--- config.mk ---
export PLATFORM = ihp-sg13g2
export DESIGN_NAME = first_system_pair_deserializer
export DESIGN_NICKNAME = d
export VERILOG_FILES = /design/src/rtl/first_system_pair_deserializer_pkg.sv /design/src/rtl/first_system_pair_decoder.sv /design/src/rtl/first_system_pair_deserializer.sv
export SDC_FILE = /design/constraint.sdc
export NUM_CORES = 1
export LEC_CHECK = 0
export BUFFER_PORTS_ARGS = -buffer_cell sg13g2_buf_2
export CAP_MARGIN = 0
export CORE_MARGIN = 22
export CORE_UTILIZATION = 60
export DETAILED_ROUTE_END_ITERATION = 16
export PLACE_DENSITY_LB_ADDON = 0.05
export SYNTH_ARGS = -nofsm -noshare
export SYNTH_HDL_FRONTEND = slang
export SYNTH_SLANG_ARGS = --single-unit
--- constraint.sdc ---
create_clock -name clk -period 2.65 [get_ports clk]
set_input_delay 0.53 -clock clk [delete_from_list [all_inputs] [get_ports clk]]
set_output_delay 0.53 -clock clk [all_outputs]
set_load 0.01 [all_outputs]
--- src/rtl/first_system_pair_deserializer_pkg.sv ---
// Shared constants for the first_system two-wire link: bit positions of the
// decoded pair inside a packed word, default widths, and index sizing.
package first_system_pair_deserializer_pkg;

    localparam int IN1_BIT        = 1;
    localparam int IN2_BIT        = 0;
    localparam int DEFAULT_DATA_W = 8;
    localparam int DEFAULT_CNT_W  = 16;

    // A one-pair word still needs a 1-bit index register.
    function automatic int idx_width(input int pairs);
        return (pairs > 1) ? $clog2(pairs) : 1;
    endfunction

endpackage

--- src/rtl/first_system_pair_decoder.sv ---
// Combinational inverse of the first_system encoder
// (out1 = in1^in2, out2 = ~in2), kept separate so other link blocks can reuse it.
module first_system_pair_decoder (
    input  logic out1,
    input  logic out2,
    output logic in1,
    output logic in2
);

    assign in2 = ~out2;
    assign in1 = out1 ^ ~out2;

endmodule

--- src/rtl/first_system_pair_deserializer.sv ---
// Decodes encoded symbol pairs and packs DATA_W/2 of them into a word that is
// offered on a valid/ready port; sym_sof resynchronises a partially built word.
module first_system_pair_deserializer
    import first_system_pair_deserializer_pkg::*;
#(
    parameter int DATA_W = DEFAULT_DATA_W,
    parameter int CNT_W  = DEFAULT_CNT_W
) (
    input  logic              clk,
    input  logic              rst,
    input  logic              sym_valid,
    output logic              sym_ready,
    input  logic              sym_out1,
    input  logic              sym_out2,
    input  logic              sym_sof,
    output logic [DATA_W-1:0] word_data,
    output logic              word_valid,
    input  logic              word_ready,
    output logic              sync_err,
    output logic [CNT_W-1:0]  word_cnt
);

    localparam int               PAIRS    = DATA_W / 2;
    localparam int               IDX_W    = idx_width(PAIRS);
    localparam logic [IDX_W-1:0] LAST_IDX = IDX_W'(PAIRS - 1);

    logic [IDX_W-1:0]  idx;
    logic [IDX_W-1:0]  idx_next;
    logic [IDX_W-1:0]  pair_idx;
    logic [DATA_W-1:0] acc;
    logic [DATA_W-1:0] acc_next;
    logic [DATA_W-1:0] merged;
    logic              in1;
    logic              in2;
    logic              sym_fire;
    logic              resync;
    logic              is_final;
    logic              load;
    logic              word_take;

    first_system_pair_decoder u_decoder (
        .out1 (sym_out1),
        .out2 (sym_out2),
        .in1  (in1),
        .in2  (in2)
    );

    // Only the final pair can be stalled: it needs the output register free.
    assign sym_ready = ~((idx == LAST_IDX) & word_valid & ~word_ready);

    always_comb begin
        sym_fire  = sym_valid & sym_ready;
        word_take = word_valid & word_ready;
        resync    = sym_fire & sym_sof & (idx != '0);
        pair_idx  = sym_sof ? '0 : idx;
        is_final  = (pair_idx == LAST_IDX);
        load      = sym_fire & is_final;

        // A resync throws away whatever the accumulator already holds.
        merged = resync ? '0 : acc;
        for (int k = 0; k < PAIRS; k++) begin
            if (pair_idx == IDX_W'(k)) begin
                merged[2*k + IN1_BIT] = in1;
                merged[2*k + IN2_BIT] = in2;
            end
        end

        idx_next = idx;
        acc_next = acc;
        if (sym_fire) begin
            if (is_final) begin
                idx_next = '0;
                acc_next = '0;
            end else begin
                idx_next = pair_idx + IDX_W'(1);
                acc_next = merged;
            end
        end
    end

    always_ff @(posedge clk) begin
        if (rst) begin
            idx        <= '0;
            acc        <= '0;
            word_data  <= '0;
            word_valid <= 1'b0;
            sync_err   <= 1'b0;
            word_cnt   <= '0;
        end else begin
            idx      <= idx_next;
            acc      <= acc_next;
            sync_err <= resync;

            // A new load wins over the clear from a same-edge word transfer.
            if (load) begin
                word_data  <= merged;
                word_valid <= 1'b1;
            end else if (word_take) begin
                word_valid <= 1'b0;
            end

            if (word_take && (word_cnt != '1)) begin
                word_cnt <= word_cnt + CNT_W'(1);
            end
        end
    end

endmodule

# Word-level counts from Yosys, hierarchy flattened
# Index checks and enable logic that the tools add are counted.
# op_classes
addsub	2
n_mul	0
n_div	0
n_lt_le_gt_ge	0
n_eq_ne	5
n_shift	0
n_mux	10
n_bitwise	11
n_reduce_logical	4
# ops
cell	n
adder 16 x 1 -> 16 bit, second input constant	1
2-to-1 mux 8 bit	2
!= test 16 bit, second input constant	1
2-to-1 mux 2 bit	6
AND 1 bit	7
equality test 2 bit, second input constant	3
nonzero test 2 bit	2
inverter 1 bit	3
adder 2 x 1 -> 2 bit, second input constant	1
equality test 2 x 1 -> 1 bit, second input constant	1
logical NOT 2 bit	1
2-to-1 mux 1 bit	2
logical AND 1 bit	1
XOR 1 bit	1
# totals
ff_bits	36
latchBits	0
mem_bits_rw	0
romBits	0
input_bits	7
out_inout_bits	27
wordCells	38
mem_count	0

# Depth between registers and ports, before layout
# Gate-level depths: netlist (run 1).
# logic_depth
ltp_word	10
ltp_mapped	7
ltp_nobuf	4

# Hierarchy
# From an unflattened synthesis (run 1), not the netlist that was laid out.
# hier_totals
hier_cells	204
hier_area_um2	3229.6
# by_module_without_submodules
module	n_inst	cells_per_inst	area_each_um2
first_system_pair_deserializer	1	202	3209.6
first_system_pair_decoder	1	2	20.0

# Least setup slack after synthesis (run 1)
# Ideal clock, no wire load.
# synth_path
path_kind	input to register
from	in word_ready
to	reg word_cnt[11]
setup_ns	0.122
t_arrival_ns	1.328
required_time_ns	2.528
path_slack_ns	1.200
stages	5
n_path_buf	1
cell_sequence	nand4_1 or4_1 buf_4 nor4_2 mux2_1
# synth_via
elab_chain_cells	2
# synth_rtl
element	line	source
from (decl)	first_system_pair_deserializer.sv:18	input logic word_ready,
AND 1 bit	first_system_pair_deserializer.sv:53	word_take = word_valid & word_ready;
logical AND 1 bit	first_system_pair_deserializer.sv:102	if (word_take && (word_cnt != '1)) begin
to (signal assigned)	first_system_pair_deserializer.sv:103	word_cnt <= word_cnt + CNT_W'(1);
to (decl)	first_system_pair_deserializer.sv:20	output logic [CNT_W-1:0] word_cnt
# No other way between the ends.
# A chain may end at the register's enable or synchronous reset.

# Worst setup path in the final report (run 1)
# layout_path
from	in word_ready
to	reg word_cnt[10]
# The elaborated chain is that of the path after synthesis.

==> results_dict.tcl, run 1 <==
set metrics [dict create \
    fin_nets 293 \
    netlist_instances 212 \
    die-height_um 118 \
    postCtsHoldBufs 0 \
    synth.avg_cell_area_um2 15.7 \
    synth.most_common_cell "dfrbpq_1" \
    status "finished, final reports clean" \
    leakage_uw 0.101 \
    clock-sinks 34 \
    seq_area_mm2 0.00167 \
    syn_area_mm2 0.00333 \
    crit_slowest_cell "or4_1" \
    clk_pin_slew_ps 40 \
    synth_top_area_share 0.500 \
    cts_resized 0 \
    finalSetupViolCount 0 \
    stdcell_area_mm2 0.00400 \
    gr-total-overflow 0 \
    post-cts-setup-buffer-count 0 \
    cts_tree "built" \
    vdd.ir_drop.worst_mv 3.17 \
    yosysWarnings 1 \
    gr-usage-all-layers 0.0634 \
    cap_violations 0 \
    multiInputGateArea_mm2 0.00150 \
    ys_seq_elements 34 \
    switchingPower_uw 153 \
    first_pass_iters 4 \
    synth_area_leader_cell "dfrbpq_1" \
    min_period_ps 1460 \
    fin_tns_setup_ps 0 \
    synthTopCellsByArea "dfrbpq_1 (50%), a21oi_1 (6.3%), nand2_1 (5.7%)" \
    drive_above_1_share 0.155 \
    fin_hold_ws_ps 291 \
    metal4_usage 0.00239 \
    io-pin-count 34 \
    coreArea_mm2 0.00534 \
    r2r_cells 5 \
    crit_fanout 8 \
    antenna_found_initial 0 \
    crit_chain "buf_2 -> nand4_1 -> or4_1 -> nor3_1 -> mux2_1" \
    ant_nets 0 \
    slew_violations 0 \
    min_period_over_period 0.551 \
    antenna_cells 0 \
    fp-row-count 19 \
    start_util 0.623 \
    routed_via_density 5.53 \
    hold_viol 0 \
    slew_headroom 0.871 \
    ys_seq_area_frac 0.500 \
    post_dp_cell_area_mm2 0.00384 \
    dp_hpwl_um 4700 \
    fill_cells 257 \
    synth-main-ff-cell "dfrbpq_1" \
    use_metal2 0.151 \
    critPathLaunchType "input pin" \
    rsz0062_at_grt "false" \
    num_tap_cells 0 \
    clk_path_buf_depth 2 \
    crit_path_max_incr_delay_ps 350 \
    dpl.cell_count 275 \
    p_sw_frac 0.153 \
    drv_fanout 0 \
    gp_congestion 0.495 \
    post_drt_wl_per_cell_um 20.4 \
    grt_pass1_wl_um 9890 \
    use_metal3 0.106 \
    drc 0 \
    ys_top_cells_by_count "dfrbpq_1 (34), nand2_1 (26), a21oi_1 (23), nor2_1 (23), o21ai_1 (15)" \
    critPathArrivalTime_ps 1560 \
    vias 1603 \
    grt_pass1_vias 1638 \
    h-tree-depth 3 \
    syn2layout_area_growth_pct 20.2 \
    numCtsBuffers 9 \
    finalClockSkew_ps 4.06 \
    hold_class "reg2reg" \
    worstMarginPinSlew_ps 324 \
    stdcell_count 290 \
    sequentialPowerShare 0.705 \
    clkPwrFrac 0.254 \
    die_area_mm2 0.0140 \
    postRouteWirelength_um 5930 \
    p_int_uw 845 \
    fmax_mhz 684 \
    p_per_area_mw_per_mm2 249 \
    endpoint_kind "register" \
    min_path_cells 2 \
    io_buffers 33 \
    drt_iter0_drc 97 \
    critPathKind "in2reg" \
    p_comb_frac 0.041 \
    clockRootBuffer "buf_4" \
    die_width_um 118 \
    clk_latency_ps 220 \
    busiest_layer "Metal2" \
    power_uw 998 \
    critPathRequiredTime_ps 2750 \
    grt_max_degree 9 \
    yosysUniqueCellTypes 29 \
]
==> metrics by stage <==
stage               setup WS (ps)  utilization
floorplan                    1200            -
global placement             1010        0.718
detailed placement            989        0.718
CTS                          1200        0.749
global route                 1130        0.749
finish                       1190        0.749
==> metal layers <==
layer / vias to the layer above / wire length (um)
Metal5: - / 0
Metal2: 689 / 2940
Metal1: 873 / -
Metal4: 0 / 188
Metal3: 41 / 2800
==> area by class of cell <==
type                       count  share of cell area
timing repair buffer          42              0.0912
multi-input combinational    154               0.375
clock inverter                 6             0.00816
sequential                    34               0.416
inverter                      11              0.0150
tie                           34              0.0617
clock buffer                   9              0.0327
==> cells in the final DEF (no fill, tap or decap), drive strengths merged, types with 2 or more instances in the layout <==
cell type,instances
buf,51
dfrbpq,34
tiehi,34
nand2,26
a21oi,23
nor2,23
inv,17
o21ai,15
nor3,8
nor2b,7
mux2,7
nand4,5
and4,5
nand2b,5
nand3,4
nand3b,4
nor4,4
and2,3
and3,3
or2,3
a22oi,3
a221oi,2
==> sequential cells by signal, summed over array words and instances, names as in the netlist <==
name and count:
word_data 8, word_cnt 16, sync_err 1, acc 6, idx 2, word_valid 1
==> critical path: cells and delay by family <==
| kind | cells | cell delay [ps] |
|---|---|---|
| mux | 1 | 180 |
| buf+inv | 1 | 100 |
| simple gates | 3 | 750 |
==> cells by family after synthesis <==
family	count (synthesis)	share of synthesized area
xor gates and xnor gates	2	0.00872
other	1	0.00218
DFF	34	0.500
buffers and inverters	23	0.0469
muxes	7	0.0381
AOI/OAI and AO/OA	43	0.122
and+or+nand+nor	102	0.282
==> path summary, 6_finish.rpt <==
kind,start,end,slack (ps)
worst min register to register,acc[2]$_SDFFE_PP0P_,acc[2]$_SDFFE_PP0P_,290
worst min-delay path,acc[2]$_SDFFE_PP0P_,acc[2]$_SDFFE_PP0P_,290
worst max register to register,word_valid$_SDFFE_PP0P_,word_cnt[10]$_SDFFE_PP0P_,1260
worst max-delay path,word_ready,word_cnt[10]$_SDFFE_PP0P_,1190
==> power by group through the flow <==
stage / Combinational (uW) / Sequential (uW) / Clock [uW]
after global placement: 39.0 / 711 / 0
after global routing: 46.7 / 703 / 285
after detailed placement: 39.6 / 711 / 0
final: 40.9 / 703 / 254
after CTS: 39.9 / 703 / 262
after floorplan: 29.7 / 710 / 0
(Power assumes the default switching activity.)
==> run 2, diff against run 1 <==
- ABC_AREA: not set -> 1
- CORE_UTILIZATION: 60 -> 50
- clock period: 2.65 -> 1.3 ns (I/O delays scaled with it)
==> run 2 against run 1 <==
  * The run now ends with negative setup slack unresolved
  * Flip-flop and latch count unchanged
  * Power up 100%
  * Utilization down 7.5 points
  * Via count down 2.7%
  * Non-clock buffer count up 14
  * Die area up 9.2%
  * Clock-buffer cell count unchanged
  * Synthesized cell count up 2.4%
  * Clock power up 100%
  * Critical path type is now reg2reg
  * Highest routed layer unchanged
==> results_dict.tcl, run 2 <==
set metrics [dict create \
    status "finished, violations left" \
    violations "negative setup slack" \
    finalClockSkew_ps 5.59 \
    crit_path_max_incr_delay_ps 190 \
    drc 0 \
    metal2_length_um 2850 \
    netlist_instances 217 \
    setup_ws_ps -7.75 \
    drv_fanout 0 \
    routed_via_density 4.92 \
    dpl.cell_count 296 \
    vias 1560 \
    sequentialPowerShare 0.705 \
    yosysWarnings 1 \
    critPathLaunchType "register" \
    leakage_uw 0.135 \
    clk_latency_ps 220 \
    clk_path_buf_depth 2 \
    seq_area_mm2 0.00167 \
    syn2layout_area_growth_pct 27.5 \
    cp.depth 10 \
    yosysUniqueCellTypes 22 \
    critPathRequiredTime_ps 1400 \
    r2r_cells 10 \
    clockRootBuffer "buf_4" \
    clkPwrFrac 0.255 \
    ys_seq_area_frac 0.523 \
    fin_hold_ws_ps 225 \
    maxUsedRoutingLayer "Metal4" \
    synth.avg_cell_area_um2 14.7 \
    fp-row-count 20 \
    rrSetupSlack_ps -8 \
    syn_area_mm2 0.00318 \
    ys_seq_elements 34 \
    synth-main-ff-cell "dfrbpq_1" \
    postCtsHoldBufs 0 \
    h-tree-depth 3 \
    metal4_length_um 48 \
    critPathArrivalTime_ps 1410 \
    final_cell_mix "nand2_1 (41), buf_2 (36), tiehi (34)" \
    clock-sinks 34 \
    antenna_cells 0 \
    p_per_area_mw_per_mm2 501 \
    crit_fanout 5 \
    die-height_um 124 \
    start_util 0.529 \
    post_dp_cell_area_mm2 0.00380 \
    power_uw 2040 \
    stdcell_area_mm2 0.00406 \
    post_drt_wl_per_cell_um 18.4 \
    synth_area_leader_cell "dfrbpq_1" \
    endpoint_kind "register" \
    largest-register "word_cnt" \
    io_buffers 33 \
    numCtsBuffers 9 \
    gp_congestion 0.511 \
    p_int_uw 1720 \
    synthTopCellsByArea "dfrbpq_1 (52%), nand2_1 (10%), a21oi_1 (5.7%)" \
    postRouteWirelength_um 5830 \
    vdd.ir_drop.worst_mv 10.6 \
    min_period_ps 1310 \
    slew_headroom 0.908 \
    slew_violations 0 \
    reg.largest.list "word_cnt: 16 flops, word_data: 8 flops, acc: 6 flops" \
    reg2reg_from "word_cnt[0]$_SDFFE_PP0P_" \
    min_period_over_period 1.01 \
    whs_endpoint "word_valid$_SDFFE_PP0P_" \
    switchingPower_uw 315 \
    grt_pass1_wl_um 9400 \
    gr-total-overflow 0 \
    hold_viol 0 \
    antenna_found_initial 0 \
    cp_top_family "simple AND/OR/NAND/NOR gates" \
    stdcell_count 317 \
    dp_hpwl_um 4490 \
    synth_top_area_share 0.523 \
    die_area_mm2 0.0153 \
    rsz0062_at_grt "true" \
    coreArea_mm2 0.00602 \
    ys_top_cells_by_count "nand2_1 (46), dfrbpq_1 (34), inv_1 (27)" \
    crit_chain "nand2_2 -> nor3_2 -> nand4_1 -> nor3_2 -> nand3_1 -> buf_2 -> buf_4 -> nand3_1 -> nand2_1 -> nor2_2" \
    io-pin-count 34 \
    fill_cells 325 \
    p_comb_frac 0.040 \
    p_sw_frac 0.155 \
    worstMarginPinSlew_ps 232 \
    grt_pass1_vias 1687 \
    crit_slowest_cell "dfrbpq_2" \
    drive_above_1_share 0.202 \
    grt_max_degree 9 \
    fmax_mhz 765 \
    gr-usage-all-layers 0.0557 \
    hold_class "in2reg" \
    fin_nets 320 \
    cp.buffers_inverters 2 \
    wl_metal3_um 2930 \
    final_common_cell "nand2_1" \
    finalSetupViolCount 2 \
    die_width_um 124 \
    r2r_end "word_cnt[1]$_SDFFE_PP0P_" \
    multiInputGateArea_mm2 0.00134 \
    clk_pin_slew_ps 40 \
    num_tap_cells 0 \
    cap_violations 0 \
    critPathKind "reg2reg" \
    largest_register_ffs 16 \
    min-delay-start "rst" \
    post-route-util 0.674 \
    drt_iter0_drc 41 \
    min_path_cells 2 \
    ant_nets 0 \
    first_pass_iters 4 \
    synth.most_common_cell "nand2_1" \
    cts_tree "built" \
]
==> run 2: cell types whose count changed after synthesis, moves of 4 or more <==
cell	change
mux2_1	-7
and4_1	-5
buf_1	-9
nor3_1	-4
inv_1	+16
nand2_1	+20
nand3_1	+13
==> run 2: area by class of cell <==
cell class,count,share of cell area
timing repair buffer,56,0.120
clock inverter,6,0.00804
clock buffer,9,0.0322
multi-input combinational,150,0.330
inverter,28,0.0380
sequential,34,0.411
tie,34,0.0608
==> run 2: logic make-up (layout without fill, tap and decap cells) <==
family / Yosys count / count (layout) / synth area share
AOI/OAI and AO/OA: 36 / 36 / 0.103
xor gates and xnor gates: 4 / 4 / 0.0182
buffers and inverters: 32 / 99 / 0.0672
other: 1 / 34 / 0.00228
and+or+nand+nor: 110 / 110 / 0.287
DFF: 34 / 34 / 0.523
==> run 2: worst max path at each step <==
stage                                           end  slack, ps                     start
final                      word_cnt[1]$_SDFFE_PP0P_         -8  word_cnt[0]$_SDFFE_PP0P_
after global routing       word_cnt[0]$_SDFFE_PP0P_       -100  word_cnt[0]$_SDFFE_PP0P_
after CTS                  word_cnt[6]$_SDFFE_PP0P_         40  word_cnt[9]$_SDFFE_PP0P_
after detailed placement  word_data[5]$_SDFFE_PP0P_         60                word_ready
after global placement    word_data[5]$_SDFFE_PP0P_         50                word_ready
after floorplan            word_cnt[0]$_SDFFE_PP0P_          7  word_cnt[1]$_SDFFE_PP0P_
==> run 2: power by group through the flow <==
stage	sequential (uW)	combinational [uW]	clock, uW
final	1430	81.4	520
after global routing	1430	94.0	578
after CTS	1430	79.9	536
after detailed placement	1450	79.8	0
after global placement	1450	78.2	0
after floorplan	1450	53.0	0
==> run 2: through the flow <==
| stage | TNS [ps] | setup slack, ps |
|---|---|---|
| floorplan | 0 | 6.62 |
| global placement | 0 | 50.4 |
| detailed placement | 0 | 55.7 |
| CTS | 0 | 42.8 |
| global route | -703 | -97.6 |
| finish | -10.5 | -7.75 |
==> run 2: worst reg2reg max path: cells and delay by family, from the launching register on <==
kind	cells	stage delay, ps
AND/OR/NAND/NOR	8	790
buffers and inverters	2	210
flip-flops	1	190
==> run 2: metal layers <==
layer	vias to the layer above	global-route usage
Metal5	-	0
Metal4	0	0
Metal3	10	0.101
Metal2	669	0.123
Metal1	881	-
==> run 2: timing repair <==
action	in CTS	in global routing
gates resized for setup	0	13
setup endpoints to repair	0	15
setup buffers	0	6
==> run 3, diff against run 2 <==
- GPL_TIMING_DRIVEN: not set -> 1
- HOLD_SLACK_MARGIN: not set -> 0.12
- SYNTH_HIERARCHICAL: not set -> 1
==> run 3 against run 2 <==
  * The run still ends with negative setup slack unresolved
  * Area after synthesis up 3.6%
  * Critical path depth is 1 higher
  * Sequential share of layout area is 2.3 points lower
  * Power is 0.83% higher
  * Register-to-register slack got worse by 70 ps
  * Worst setup slack worse by 69 ps
  * Clock power rose by 3%
  * Critical path type unchanged
  * Largest cell class unchanged
  * Highest routed layer unchanged
==> results_dict.tcl, run 3 <==
set metrics [dict create \
    status "finished, violations left" \
    violations "negative setup slack" \
    fmax_mhz 726 \
    grt_pass1_vias 1774 \
    dpl.cell_count 320 \
    min-delay-start "rst" \
    metal2_length_um 3270 \
    coreArea_mm2 0.00644 \
    slew_violations 0 \
    die-height_um 125 \
    netlist_instances 233 \
    post_drt_wl_per_cell_um 18.0 \
    rsz0062_at_grt "true" \
    largest_register_ffs 16 \
    yosysUniqueCellTypes 21 \
    setup_ws_ps -77.0 \
    critPathLaunchType "register" \
    reg.largest.list "word_cnt: 16 flops, word_data: 8 flops, acc: 6 flops" \
    crit_start "word_cnt[1]$_SDFFE_PP0P_" \
    fin_hold_ws_ps 191 \
    wl_metal3_um 2820 \
    grt_max_degree 9 \
    start_util 0.513 \
    clock-sinks 34 \
    synth.avg_cell_area_um2 14.2 \
    endpoint_kind "register" \
    antenna_cells 0 \
    postRouteWirelength_um 6240 \
    clk_pin_slew_ps 40 \
    drc 0 \
    final_common_cell "nand2_1" \
    synth-main-ff-cell "dfrbpq_1" \
    io-pin-count 34 \
    clk_latency_ps 220 \
    min_period_over_period 1.06 \
    critPathKind "reg2reg" \
    fp-row-count 21 \
    ant_nets 0 \
    drive_above_1_share 0.225 \
    crit_fanout 3 \
    postCtsHoldBufs 0 \
    syn2layout_area_growth_pct 30.3 \
    p_per_area_mw_per_mm2 477 \
    clk_path_buf_depth 2 \
    synth.most_common_cell "nand2_1" \
    grt_pass1_wl_um 9960 \
    critPathArrivalTime_ps 1490 \
    clockRootBuffer "buf_4" \
    vdd.ir_drop.worst_mv 6.71 \
    reg2reg_from "word_cnt[1]$_SDFFE_PP0P_" \
    cap_violations 0 \
    slew_headroom 0.922 \
    syn_area_mm2 0.00330 \
    multiInputGateArea_mm2 0.00144 \
    antenna_found_initial 0 \
    leakage_uw 0.149 \
    post-route-util 0.668 \
    routed_via_density 4.89 \
    yosysWarnings 4 \
    hold_class "in2reg" \
    drv_fanout 0 \
    seq_area_mm2 0.00167 \
    drt_iter0_drc 82 \
    fin_nets 348 \
    min_period_ps 1380 \
    vias 1692 \
    hold_viol 0 \
    gp_congestion 0.518 \
    metal4_length_um 147 \
    final_cell_mix "nand2_1 (47), buf_2 (40), inv_1 (35)" \
    gr-usage-all-layers 0.0583 \
    ys_top_cells_by_count "nand2_1 (52), dfrbpq_1 (34), inv_1 (30)" \
    finalClockSkew_ps 4.37 \
    num_tap_cells 0 \
    fill_cells 346 \
    io_buffers 33 \
    stdcell_count 346 \
    cts_tree "built" \
    critPathRequiredTime_ps 1410 \
    die_area_mm2 0.0157 \
    largest-register "word_cnt" \
    power_uw 2050 \
    die_width_um 125 \
    ys_seq_elements 34 \
    dp_hpwl_um 4730 \
    h-tree-depth 3 \
    finalSetupViolCount 13 \
    gr-total-overflow 0 \
    synth_top_area_share 0.505 \
    first_pass_iters 4 \
    synth_area_leader_cell "dfrbpq_1" \
    ys_seq_area_frac 0.505 \
    numCtsBuffers 9 \
    worstMarginPinSlew_ps 196 \
    synthTopCellsByArea "dfrbpq_1 (50%), nand2_1 (11%), a21oi_1 (5.8%)" \
]
==> run 3: worst paths after layout <==
path | to | slack (ps) | cells past startpoint
worst max-delay path | word_cnt[14]$_SDFFE_PP0P_ | -80 | 11
worst min register to register | word_data[6]$_SDFFE_PP0P_ | 300 | 2
worst min-delay path | word_cnt[15]$_SDFFE_PP0P_ | 190 | 2
worst max register to register | word_cnt[14]$_SDFFE_PP0P_ | -80 | 11
==> run 3: kinds of logic after synthesis <==
group	synth area share
AND/OR/NAND/NOR	0.293
AO/OA/AOI/OAI	0.110
buffers and inverters	0.0770
flip-flops	0.505
XOR/XNOR	0.0132
other	0.00220
==> run 3: area by class of cell <==
type                    instances  area share
flip-flops and latches         34       0.388
multi-input cells             160       0.334
repair buffers                 70       0.138
tie cells                      34      0.0574
inverters                      32      0.0418
clock buffers                  10      0.0321
clock inverters                 6     0.00759
==> run 3: stage by stage <==
stage	setup TNS (ps)	instance area (um2)	setup WS [ps]
4_1_cts	-61.9	4210	-20.5
2_1_floorplan	-333	3550	-57.9
5_1_grt	-2810	4300	-209
3_5_place_dp	-191	3980	-40.6
3_3_place_gp	-92.0	3980	-24.3
6_report	-447	4300	-77.0
==> run 3: layer usage <==
metal / up-vias / global-route usage / part of all wire
Metal2: 712 / 0.142 / 0.52
Metal1: 961 / - / -
Metal4: 0 / 0.00212 / 0.024
Metal5: - / 0 / 0
Metal3: 19 / 0.0953 / 0.45
==> run 3: power breakdown <==
group / switching [uW] / total, uW / internal, uW
Clock: 257 / 533 / 276
Sequential: 4.95 / 1430 / 1430
Combinational: 60.0 / 85.3 / 25.3
==> run 3: repair_timing <==
| action | CTS | global route |
|---|---|---|
| pin swaps | 6 | 7 |
| setup buffers | 7 | 3 |
| gates cloned | 0 | 0 |
| resized for setup | 3 | 16 |
| endpoints found under the setup margin | 13 | 16 |
==> run 3: critical path, cell delays in order (launching register included) <==
cell and delay [ps]:
dfrbpq_2 190, nand2_2 60, nor3_2 100, buf_1 100
buf_2 70, nand4_1 110, nor3_1 120, nand4_1 180
nor2_2 110, nand3_1 110, nor2_1 70, nor3_1 40
